--- config.mk ---
export PLATFORM = asap7
export DESIGN_NAME = f_d_reg
export DESIGN_NICKNAME = d
export VERILOG_FILES = /design/src/rtl/f_d_reg.sv
export SDC_FILE = /design/constraint.sdc
export NUM_CORES = 1
export LEC_CHECK = 0
export BUFFER_PORTS_ARGS = -buffer_cell BUFx2_ASAP7_75t_R
export CAP_MARGIN = 15
export CORE_MARGIN = 1
export CORE_UTILIZATION = 40
export CORNER = WC
export CTS_CLUSTER_DIAMETER = 10
export CTS_CLUSTER_SIZE = 24
export DETAILED_ROUTE_END_ITERATION = 16
export PLACE_DENSITY = 0.65
export SETUP_SLACK_MARGIN = 5.0
export SLEW_MARGIN = 20
export SYNTH_ARGS = -nofsm -noshare
export SYNTH_HDL_FRONTEND = slang
export SYNTH_SLANG_ARGS = --single-unit
--- constraint.sdc ---
# times in ps, capacitances in fF
create_clock -name clk -period 605 [get_ports clk]
set_input_delay 121 -clock clk [delete_from_list [all_inputs] [get_ports clk]]
set_output_delay 121 -clock clk [all_outputs]
set_load 1 [all_outputs]
--- src/rtl/f_d_reg.sv ---
// Fetch-to-decode pipeline register: latches IR/PC/PC+8/delay-slot flag, flags
// misaligned or out-of-range fetch addresses as AdEL, supports stall and flush.
module f_d_reg #(
  parameter logic [31:0] RESET_PC = 32'h0000_3000,
  parameter int          IM_WORDS = 1024,
  parameter int          CNT_W    = 16
) (
  input  logic             clk,
  input  logic             reset,
  input  logic             en,
  input  logic             flush,
  input  logic [31:0]      IR_F,
  input  logic [31:0]      PC_F,
  input  logic             BD_F,
  output logic [31:0]      IR_D,
  output logic [31:0]      PC_D,
  output logic [31:0]      PC8_D,
  output logic             BD_D,
  output logic [4:0]       EXC_D,
  output logic             valid_D,
  output logic [CNT_W-1:0] stall_cnt
);

  localparam logic [31:0] LAST_PC  = RESET_PC + 32'(4 * IM_WORDS) - 32'd4;
  localparam logic [4:0]  EXC_NONE = 5'd0;
  localparam logic [4:0]  EXC_ADEL = 5'd4;

  logic fault;

  // Unsigned compares; a faulting fetch loads a zero word so X on IR_F never reaches D.
  always_comb begin
    fault = 1'b0;
    if (PC_F[1:0] != 2'b00) fault = 1'b1;
    if (PC_F < RESET_PC)    fault = 1'b1;
    if (PC_F > LAST_PC)     fault = 1'b1;
  end

  always_ff @(posedge clk) begin
    if (!reset) begin
      IR_D      <= 32'd0;
      PC_D      <= RESET_PC;
      PC8_D     <= RESET_PC + 32'd8;
      BD_D      <= 1'b0;
      EXC_D     <= EXC_NONE;
      valid_D   <= 1'b0;
      stall_cnt <= '0;
    end else if (flush) begin
      // Bubble keeps PC_F so EPC tracking downstream still sees a sensible PC.
      IR_D    <= 32'd0;
      PC_D    <= PC_F;
      PC8_D   <= PC_F + 32'd8;
      BD_D    <= 1'b0;
      EXC_D   <= EXC_NONE;
      valid_D <= 1'b0;
    end else if (en) begin
      IR_D    <= fault ? 32'd0 : IR_F;
      PC_D    <= PC_F;
      PC8_D   <= PC_F + 32'd8;
      BD_D    <= BD_F;
      EXC_D   <= fault ? EXC_ADEL : EXC_NONE;
      valid_D <= 1'b1;
    end else if (stall_cnt != {CNT_W{1'b1}}) begin
      stall_cnt <= stall_cnt + 1'b1;
    end
  end

endmodule

==> impl.org, run 1 <==
** Clock tree
- Buffers inserted during clock tree synthesis total 9.
- The clock passes through at most 2 buffers.
- Register clock-pin slew on the reported worst setup and hold paths :: 52 ps
- The tree built by TritonCTS fans out to 112 sinks.
- Clock Root Buffer :: BUFx4
- For the worst-skew pair, the clock arrives at the later sink with an insertion delay of 101 ps.
- Postcts setup bufs :: 0
- TritonCTS built the clock tree.
- Count of H-tree levels built during CTS :: 3
- After clock tree synthesis, the repair step resized 0 gates.
- CTS Hold Buffers Added :: 0

** Critical path
- STA classifies the critical path endpoint as a register.
- Critical Path Slowest Stage Cell :: DFFHQNx1
- In this design, the stage delay of the slowest critical-path cell is 115 ps.
- Data arrives at the worst endpoint at 578 ps.
- Traced cell by cell, the critical path runs through OR4x1 > OR5x1 > OR4x1 > OR4x1 > AOI21x1.
- Highest fanout seen on the critical path :: 6
- Crit Path Class :: reg2reg
- Top Family by Delay on Critical Path :: simple AND/OR/NAND/NOR gates
- Required time at the worst-slack endpoint :: 691 ps
- Reg-to-Reg Start :: stall_cnt[0]
- Worst setup path startpoint :: stall_cnt[0]
- Most Frequent Cell on Critical Path :: OR4x1
- Total buffers and inverters traversed by the critical path :: 0
- The worst setup path is launched from a register.

** Layout
- Fraction of final layout cells with drive strength greater than 1 :: 50.5%
- The number of antenna diodes in the final layout is 0.
- Filler cells :: 972
- Summing all multi-input logic gate instances after layout gives 35.5 um^2.
- The final layout contains 841 nets.
- The count of cells in the finished layout, fillers not included, comes to 879.
- Area growth from synthesis to layout :: 18.3%
- Register cell area after layout :: 32.7 um^2

** Detailed routing
- The pre-antenna-repair detailed-routing pass consisted of 3 iterations.
- After the first detailed-routing iteration, the DRC count stood at 93.
- M3 routed WL :: 729 um
- Wire segments on M4 add up to 175 um in the final route.
- For this block, wires on M2 add up to 725 um.
- Overall via count from detail_route :: 5750
- Post-detailed-route DRC marker count :: 0
- Dividing the detail-routed wire length by the instance count gives 1.96 um.
- In this run the top signal layer used is M5.
- Once detail routing completed, the nets flagged for antenna violations numbered 0.
- Wire length after detailed routing :: 1.72 mm
- Per-cell via count in the routed design :: 6.54

** Synthesis
- The synthesized design spends more area on one cell type than any other, namely DFFHQNx1.
- Portion of the post-synthesis area used by sequential elements :: 41.3%
- A synthesized cell averages 0.123 um^2.
- The synthesized netlist contains 23 unique library cells.
- Post-synthesis instance area :: 79.1 um^2
- The synthesized design contains 112 register bits.
- Area fraction of the dominant cell type after synthesis :: 41.3%
- Total of warnings raised by yosys :: 1
- Synth Instances :: 645
- After synthesis, the cell types taking the most area are DFFHQNx1 41%, BUFx2 7.3%, INVx1 6.6%.

** STA
- Final setup vio count :: 0
- Headroom to the max-slew limit came out at 32.1%.
- For this run, the top clock speed supported by timing is 2030 MHz.
- Setup repair after global routing left no endpoint under its margin.
- The number of max-slew violations in the final report is 0.
- Clock skew on the completed layout was measured at 7.32 ps.
- The clock period could shrink to 492 ps.
- Final setup TNS :: 0 ps
- Tightest Pin Transition :: 217 ps
- The final critical path takes up 81.4% of the cycle.
- Final count of hold timing violations :: 0

** Pwr
- P_leak :: 1170 nW
- Worst VDD drop :: 1.64 mV
- Power density over the cells :: 3750 nW/um^2

** Floorplanning
- The die covers 258 um^2.
- Number of rows created at floorplan :: 51
- DIE HEIGHT :: 16.1 um
- The core region is 193 um^2.
- Num ports :: 188
- Initial cell density of the core :: 41.1%
- The floorplan step set the die width to 16.1 um.

** Global route
- Entering global routing, the biggest net connects 77 pins.
- The total overflow left after global routing is 0.
- Via count of the first global-routing pass :: 5419
- Global router's overall resource usage :: 7.89%
- First-pass GRT wire length :: 2.69 mm

** Place
- In this run the tool buffered the top-level ports with 183 buffer cells.
- Post-DP HPWL :: 1.28 mm
- Dpl cells :: 863
- At the end of routability-driven placement, the weighted congestion stood at 0.543.

** Status
- The run finished with clean final reports.

** Run
- The tool flagged a number of max-cap violations equal to 0.

** Worst hold path
- The tightest min-delay check is of the in2reg type.
- In this run the most critical hold path is launched from reset.
## cells in the mapped netlist
cell type and number:
AOI21x1 3, OAI21x1 2, OA21x2 37, NAND2x1 30
OR5x1 3, DFFHQNx1 112, NOR2x1 4, AO22x1 32
XOR2x2 17, OR4x1 12, OR2x2 32, AND4x1 16
NOR3x1 2, OA211x2 41, BUFx2 79, TIELOx1 1
AND3x1 21, OR3x1 9, AO21x1 11, INVx1 119
AND2x2 44, AND5x1 5, XNOR2x2 13
## state kept, by name (all words and copies together), names as in the netlist
register / flops
BD_D: 1
EXC_D: 1
IR_D: 32
PC8_D: 29
PC_D: 32
stall_cnt: 16
valid_D: 1
## power breakdown
part | internal, W | switching, W | total (W)
combinational | 0.0000282 | 0.0000235 | 0.0000525
clock | 0.0000528 | 0.0000642 | 0.000117
sequential | 0.000178 | 0.00000261 | 0.000181
## tightest hold or removal path: cells and delay by family
family | cells | cell delay (ps)
AOI/OAI and AO/OA | 1 | 17
buffers and inverters | 2 | 43
## path summary, 6_finish.rpt
check	endpoint	cells after the start	slack (ps)
worst max register to register	stall_cnt[15]	5	113
worst min register to register	stall_cnt[15]	1	94
worst max-delay path	stall_cnt[15]	5	113
worst min-delay path	stall_cnt[15]	3	52
## final cells by class
| cell class | instances | share of cell area (%) |
|---|---|---|
| Tap cell | 102 | 3.18 |
| Sequential cell | 112 | 34.9 |
| Inverter | 119 | 5.56 |
| Clock buffer | 11 | 1.92 |
| Clock inverter | 5 | 1.11 |
| Timing Repair Buffer | 192 | 15.3 |
| Multi-Input combinational cell | 334 | 37.9 |
| Tie cell | 4 | 0.187 |
## layout by cell type, fill, tap and decap left out, drive strengths merged, types with 5 or more instances in the layout
master    n
DFFHQN  112
AND2     44
AND5      5
AO21     11
AND4     16
INV     122
OR3       9
OA211    41
OR2      32
NAND2    30
BUF     203
OA21     37
XNOR2    13
OR4      12
XOR2     17
AO22     32
AND3     21
## through the flow
stage	power (W)	worst slack (ps)	area (um^2)	utilization, %	hold WS [ps]
after global placement	0.000240	109	90.5	47.0	93.2
after detailed placement	0.000241	106	90.8	47.1	95.8
final	0.000351	113	93.6	48.6	51.8
after floorplan	0.000225	145	79.3	-	87.6
after CTS	0.000353	113	93.6	48.6	47.5
after global routing	0.000361	98.0	93.6	48.6	43.7
## routing by layer
layer / track usage [%] / vias to the layer above
M4: 2.98 / 97
M5: 3.45 / 0
M6: 0 / 0
M3: 13.8 / 357
M7: 0 / -
M1: - / 2300
M2: 18.8 / 2996
## cells by family (layout without fill, tap and decap cells)
logic type      Yosys count  count (layout)  synth area share [%]
compound gates          126             126                  18.1
xor+xnor                 30              30                  6.08
buf+inv                 198             327                  13.9
flops                   112             112                  41.3
other cells               1               4                0.0553
simple gates            178             178                  20.7
No activity file was read; power rests on OpenSTA's default activity.
==> run 2: changes to the inputs <==
--- a/config.mk
+++ b/config.mk
@@ -13,7 +13,7 @@
 export CTS_CLUSTER_DIAMETER = 10
 export CTS_CLUSTER_SIZE = 24
 export DETAILED_ROUTE_END_ITERATION = 16
-export PLACE_DENSITY = 0.65
+export PLACE_DENSITY = 0.68
 export SETUP_SLACK_MARGIN = 5.0
 export SLEW_MARGIN = 20
 export SYNTH_ARGS = -nofsm -noshare
==> constraint.sdc (replaced) <==
# times in ps, capacitances in fF
create_clock -name clk -period 440 [get_ports clk]
set_input_delay 88 -clock clk [delete_from_list [all_inputs] [get_ports clk]]
set_output_delay 88 -clock clk [all_outputs]
set_load 1 [all_outputs]
==> impl.org, run 2 (synthesis gave the netlist of run 1 again) <==
** Critical path
- The worst setup path is launched from a register.
- At the worst endpoint, the arrival time is 517 ps.
- STA puts the critical path data required time at 521 ps.
- Traced cell by cell, the critical path runs through OR4x1 > OR5x1 > BUFx3 > OR3x1 > XNOR2x2 > AND2x2.
- Crit Path Class :: reg2reg
- Slowest Stage Delay on Critical Path :: 91 ps
- The worst setup path is captured at a register.
- Critical Path Slowest Stage Cell :: OR5x1
- Highest fanout seen on the critical path :: 4

** Floorplanning
- In this run the horizontal extent of the chip is 16.1 um.
- The initialized floorplan defines 51 standard-cell rows.
- The core region is 193 um^2.
- The floorplan step defined a die boundary enclosing 258 um^2.
- The initial utilization of the core area, before any placement, comes to 41.1%.
- During I/O placement, the number of pins put on the boundary was 188.
- DIE HEIGHT :: 16.1 um

** STA
- The number of max-slew violations in the final report is 0.
- Clock skew after layout :: 8.45 ps
- Tightest Pin Transition :: 138 ps
- The clock period could shrink to 435 ps.
- Unrepaired setup endpoints after global routing :: true
- In the finished design, the share of the clock period the worst path needs comes to 98.9%.
- Final count of hold timing violations :: 0
- Final hold slack :: 31.9 ps
- Setup violations remaining at the end of the flow were counted as 0.
- Timing would allow up to 2300 MHz.
- Final setup TNS :: 0 ps
- Headroom to the max-slew limit came out at 56.8%.

** Detailed routing
- The first TritonRoute pass finished after 3 iterations.
- Routed length on M4 :: 181 um
- Wire length per cell after detailed routing :: 1.89 um
- Drt first-iter violations :: 84
- Wire length after detailed routing :: 1.74 mm
- After detailed routing, the wire length on M2 is 741 um.
- The count of nets left with antenna violations once routing finished came out at 0.
- Overall via count from detail_route :: 5849
- M3 routed WL :: 734 um
- Per-cell via count in the routed design :: 6.36
- Post-detailed-route DRC marker count :: 0

** Place
- In this run the tool buffered the top-level ports with 183 buffer cells.
- The placed instances occupy a cell area of 93.6 um^2.
- Routability-driven placement finished with a final weighted congestion of 0.538.
- Post-DP HPWL :: 1.32 mm
- Dpl cells :: 900

** Clock tree
- Clock Root Buffer :: BUFx4
- The clock passes through at most 2 buffers.
- TritonCTS clock tree :: done
- Clock latency on the worst-skew pair :: 101 ps
- In this run, CTS created clock tree buffers numbering 9.
- After clock tree synthesis, the clock-pin slew on the worst setup and hold paths is 50 ps.
- CTS resizes :: 0
- Counting every sink on the clock net gives 112.
- Count of H-tree levels built during CTS :: 3

** Layout
- Final cell area excluding filler cells :: 96.3 um^2
- Of the cells placed in the final design, the portion with a size suffix greater than 1 is 52.9%.
- In the final design database the tool counted 881 nets.
- Leaving out fill and tap cells, the most frequent cell in the layout is BUFx2.
- Leaving out fill and tap cells, the most frequent cells in the layout are 223 x BUFx2, 119 x INVx1, 112 x DFFHQNx1.
- Non-filler cells, final :: 919
- Area growth from synthesis to layout :: 21.6%
- The repair_antennas step left the layout with diodes totalling 0.
- Measured on the finished design, the core utilization comes to 50.0%.
- The largest registers in the layout are IR_D (32), PC_D (32), PC8_D (29).

** Pwr
- Worst VDD drop :: 1.58 mV
- P_leak :: 1220 nW
- Power density over the cells :: 4740 nW/um^2

** Global route
- Pin count of the biggest net entering global routing :: 60
- Total congestion overflow after global routing :: 0
- Global router's overall resource usage :: 8.09%
- First-pass GRT wire length :: 2.72 mm
- Via count of the first global-routing pass :: 5413

** Status
- The flow ran to the end, and the final reports show no timing, DRC or antenna violations.

** Run
- Across the run, the number of max-cap violations was 0.

** Worst hold path
- In this run the worst hold path is classified as in2reg.
[run 2: cell count changes in the layout (fill, tap and decap cells not counted), sizes merged]
| cell | before | now |
|---|---|---|
| BUF | 203 | 242 |
| CKINVDC | 2 | 3 |
[run 2: layout make-up]
cell class,count,area [um^2]
Sequential cell,112,32.7
Multi-Input combinational cell,334,35.5
Tie cell,4,0.175
Clock inverter,6,1.28
Inverter,119,5.21
Clock buffer,10,1.12
Timing Repair Buffer,232,17.4
Tap cell,102,2.97
Fill cell,1049,96.3
[run 2: path summary, 6_finish.rpt]
kind | endpoint | startpoint | slack (ps) | depth (start not counted)
min | BD_D | BD_F | 32 | 2
max | stall_cnt[9] | stall_cnt[0] | 5 | 6
max reg2reg | stall_cnt[9] | stall_cnt[0] | 5 | 6
min reg2reg | stall_cnt[15] | stall_cnt[15] | 92 | 1
[run 2: layer usage]
layer | global-route usage, % | share of wire (%) | vias to the layer above
M5 | 3.02 | 4.7 | 0
M7 | 0 | 0 | -
M1 | - | - | 2380
M2 | 19.2 | 43 | 3056
M6 | 0 | 0 | 0
M3 | 14.1 | 42 | 317
M4 | 3.73 | 10 | 96
[run 2: repair_timing]
| item | in CTS | in global routing |
|---|---|---|
| gates cloned | 0 | 0 |
| endpoints found under the setup margin | 2 | 2 |
| hold buffers | 0 | 0 |
| pin swaps | 3 | 6 |
| setup buffers | 0 | 3 |
[run 2: report_power, final]
part            total, W  leakage, nW  internal, W  switching (W)
Combinational  0.0000750          884    0.0000405      0.0000336
Clock           0.000133         31.4    0.0000455      0.0000875
Sequential      0.000249          306     0.000245     0.00000323
[run 2: worst max-delay path: cells and delay by family, from the launching register on]
| family | cells | cell delay [ps] |
|---|---|---|
| XOR/XNOR | 1 | 49 |
| flip-flops | 1 | 90 |
| AND/OR/NAND/NOR | 4 | 240 |
| buffers and inverters | 1 | 38 |
[run 2: through the flow]
step,power (W),setup WS [ps]
after floorplan,0.000309,-18.5
after global placement,0.000334,4.89
after global routing,0.000471,-7.12
after detailed placement,0.000334,4.47
final,0.000457,4.76
after CTS,0.000460,4.47
==> run 3: changes to the inputs <==
--- a/config.mk
+++ b/config.mk
@@ -10,10 +10,10 @@
 export CORE_MARGIN = 1
 export CORE_UTILIZATION = 40
 export CORNER = WC
-export CTS_CLUSTER_DIAMETER = 10
+export CTS_CLUSTER_DIAMETER = 50
 export CTS_CLUSTER_SIZE = 24
 export DETAILED_ROUTE_END_ITERATION = 16
-export PLACE_DENSITY = 0.68
+export PLACE_DENSITY = 0.7
 export SETUP_SLACK_MARGIN = 5.0
 export SLEW_MARGIN = 20
 export SYNTH_ARGS = -nofsm -noshare
==> constraint.sdc (replaced) <==
# times in ps, capacitances in fF
create_clock -name clk -period 470 [get_ports clk]
set_input_delay 94 -clock clk [delete_from_list [all_inputs] [get_ports clk]]
set_output_delay 94 -clock clk [all_outputs]
set_load 1 [all_outputs]
==> impl.org, run 3 (synthesis gave the netlist of run 1 again) <==
** STA
- The number of max-slew violations in the final report was 0.
- Ratio of final minimum period to clock period :: 94.4%
- Setup repair after global routing left no endpoint under its margin.
- On the final layout, the worst hold slack is 23.5 ps.
- Final setup TNS :: 0 ps
- Setup violations remaining at the end of the flow were counted as 0.
- Final count of hold timing violations :: 0
- The worst path in the final design needs a cycle of 444 ps, including I/O delays and setup.
- At the pin with the least slew margin, the transition time is 225 ps.
- Headroom to the max-slew limit came out at 29.8%.
- Clock skew after layout :: 9.01 ps
- Max Fclk :: 2250 MHz

** Critical path
- Critical Path Slowest Stage Cell :: OR5x1
- Highest fanout seen on the critical path :: 5
- Critical path cell sequence :: OR4x1 > OR5x1 > OR4x1 > OR4x1 > AOI21x1
- The worst setup path is captured at a register.
- Most Frequent Cell on Critical Path :: OR4x1
- The worst setup path is launched from a register.
- Slowest Stage Delay on Critical Path :: 96 ps
- Crit Path Class :: reg2reg
- Data arrival, critical path :: 524 ps
- For the worst setup path, the data required time is 551 ps.

** Layout
- Filler cells :: 1039
- Cells with a size suffix above 1 make up 51.8% of the layout.
- The largest registers in the layout are IR_D (32), PC_D (32), PC8_D (29).
- Antenna Cells :: 0
- The area growth from synthesis to layout is 20.3%.
- In the final design database the tool counted 863 nets.
- Most frequent standard cell in the layout excluding fill and tap cells :: BUFx2
- In the layout the commonest cells are 206 x BUFx2, 119 x INVx1, 112 x DFFHQNx1.

** Clock tree
- TritonCTS clock tree :: done
- Clock latency on the worst-skew pair :: 103 ps
- CTS resizes :: 0
- Postcts setup bufs :: 0
- Clock Root Buffer :: BUFx4
- Count of H-tree levels built during CTS :: 3
- The number of clock buffers added by TritonCTS is 9.
- Register clock-pin slew on the reported worst setup and hold paths :: 57 ps
- Number of buffers on the longest clock path :: 2
- The clock net in this run drives a total of 112 sinks.
- CTS Hold Buffers Added :: 0

** Place
- During placement, the flow inserted port buffers numbering 183.
- Detailed placement finished with a half-perimeter wire length of 1.28 mm.
- At the end of routability-driven placement, the weighted congestion stood at 0.550.

** Global route
- The via count of the first global-routing pass was 5390.
- Pin count of the biggest net entering global routing :: 77
- Global router's overall resource usage :: 8.09%
- First-pass GRT wire length :: 2.75 mm
- The total overflow left after global routing is 0.

** Floorplanning
- Die Area :: 258 um^2
- Chip Width :: 16.1 um
- 188 I/O pins were placed.
- The region available for standard cell placement spans 193 um^2.
- DIE HEIGHT :: 16.1 um
- Initial cell density of the core :: 41.1%
- Number of rows created at floorplan :: 51

** Detailed routing
- Wire length after detailed routing :: 1.72 mm
- Per-cell via count in the routed design :: 6.44
- The count of nets left with antenna violations once routing finished came out at 0.
- Length of routed wiring on M2 :: 737 um
- Router iterations before antenna repair :: 4
- Wire length per cell after detailed routing :: 1.91 um
- Post-detailed-route DRC marker count :: 0
- Routed length on M4 :: 181 um
- Detailed routing inserted a total of 5798 vias.
- Drt first-iter violations :: 119
- M3 routed WL :: 721 um

** Pwr
- Worst VDD drop :: 2.07 mV
- Power density over the cells :: 4620 nW/um^2
- P_leak :: 1200 nW

** Run
- Max-cap violations in this run came to 0.

** Status
- The run finished with clean final reports.

** Worst hold path
- In this run the worst hold path is classified as in2reg.
-- run 3: metrics by stage --
step / utilization, % / total power [W] / instance area [um^2] / setup WS, ps / instances
2_1_floorplan: - / 0.000290 / 79.3 / 10.6 / 648
5_1_grt: 49.5 / 0.000455 / 95.2 / 15.1 / 901
3_3_place_gp: 48.0 / 0.000311 / 92.3 / 21.0 / 885
4_1_cts: 49.5 / 0.000443 / 95.2 / 26.9 / 901
3_5_place_dp: 48.0 / 0.000311 / 92.3 / 19.0 / 885
6_report: 49.5 / 0.000440 / 95.2 / 26.4 / 901
-- run 3: cell type report --
type                       count  area, um^2  share of cell area (%)
clock buffer                  10        1.36                    1.42
clock inverter                 6        1.53                    1.61
inverter                     119        5.21                    5.47
multi-input combinational    334        35.5                    37.2
sequential                   112        32.7                    34.3
tap                          102        2.97                    3.12
tie                            4       0.175                   0.184
timing repair buffer         214        15.9                    16.7
-- run 3: critical path, delay by kind of cell, from the launching register on --
family,cells,cell delay (ps)
AOI/OAI and AO/OA,1,19
DFF,1,93
and+or+nand+nor,4,309
-- run 3: power breakdown --
part           internal, W  leakage (nW)  switching (W)
clock            0.0000534          38.6      0.0000847
combinational    0.0000372           854      0.0000310
sequential        0.000229           306     0.00000307
-- run 3: worst paths after layout --
path | cells after the start | slack [ps] | from | endpoint
max | 5 | 26 | stall_cnt[1] | stall_cnt[15]
min | 3 | 24 | reset | stall_cnt[15]
max reg2reg | 5 | 26 | stall_cnt[1] | stall_cnt[15]
min reg2reg | 1 | 92 | stall_cnt[15] | stall_cnt[15]
-- run 3: routing by layer --
layer  GRT usage, %  part of all wire [%]  vias to the layer above
M7                0                     0                        -
M6                0                     0                        0
M5             3.05                   4.9                        0
M4             3.31                    10                       98
M3             14.0                    42                      325
M2             19.6                    43                     3031
M1                -                     -                     2344
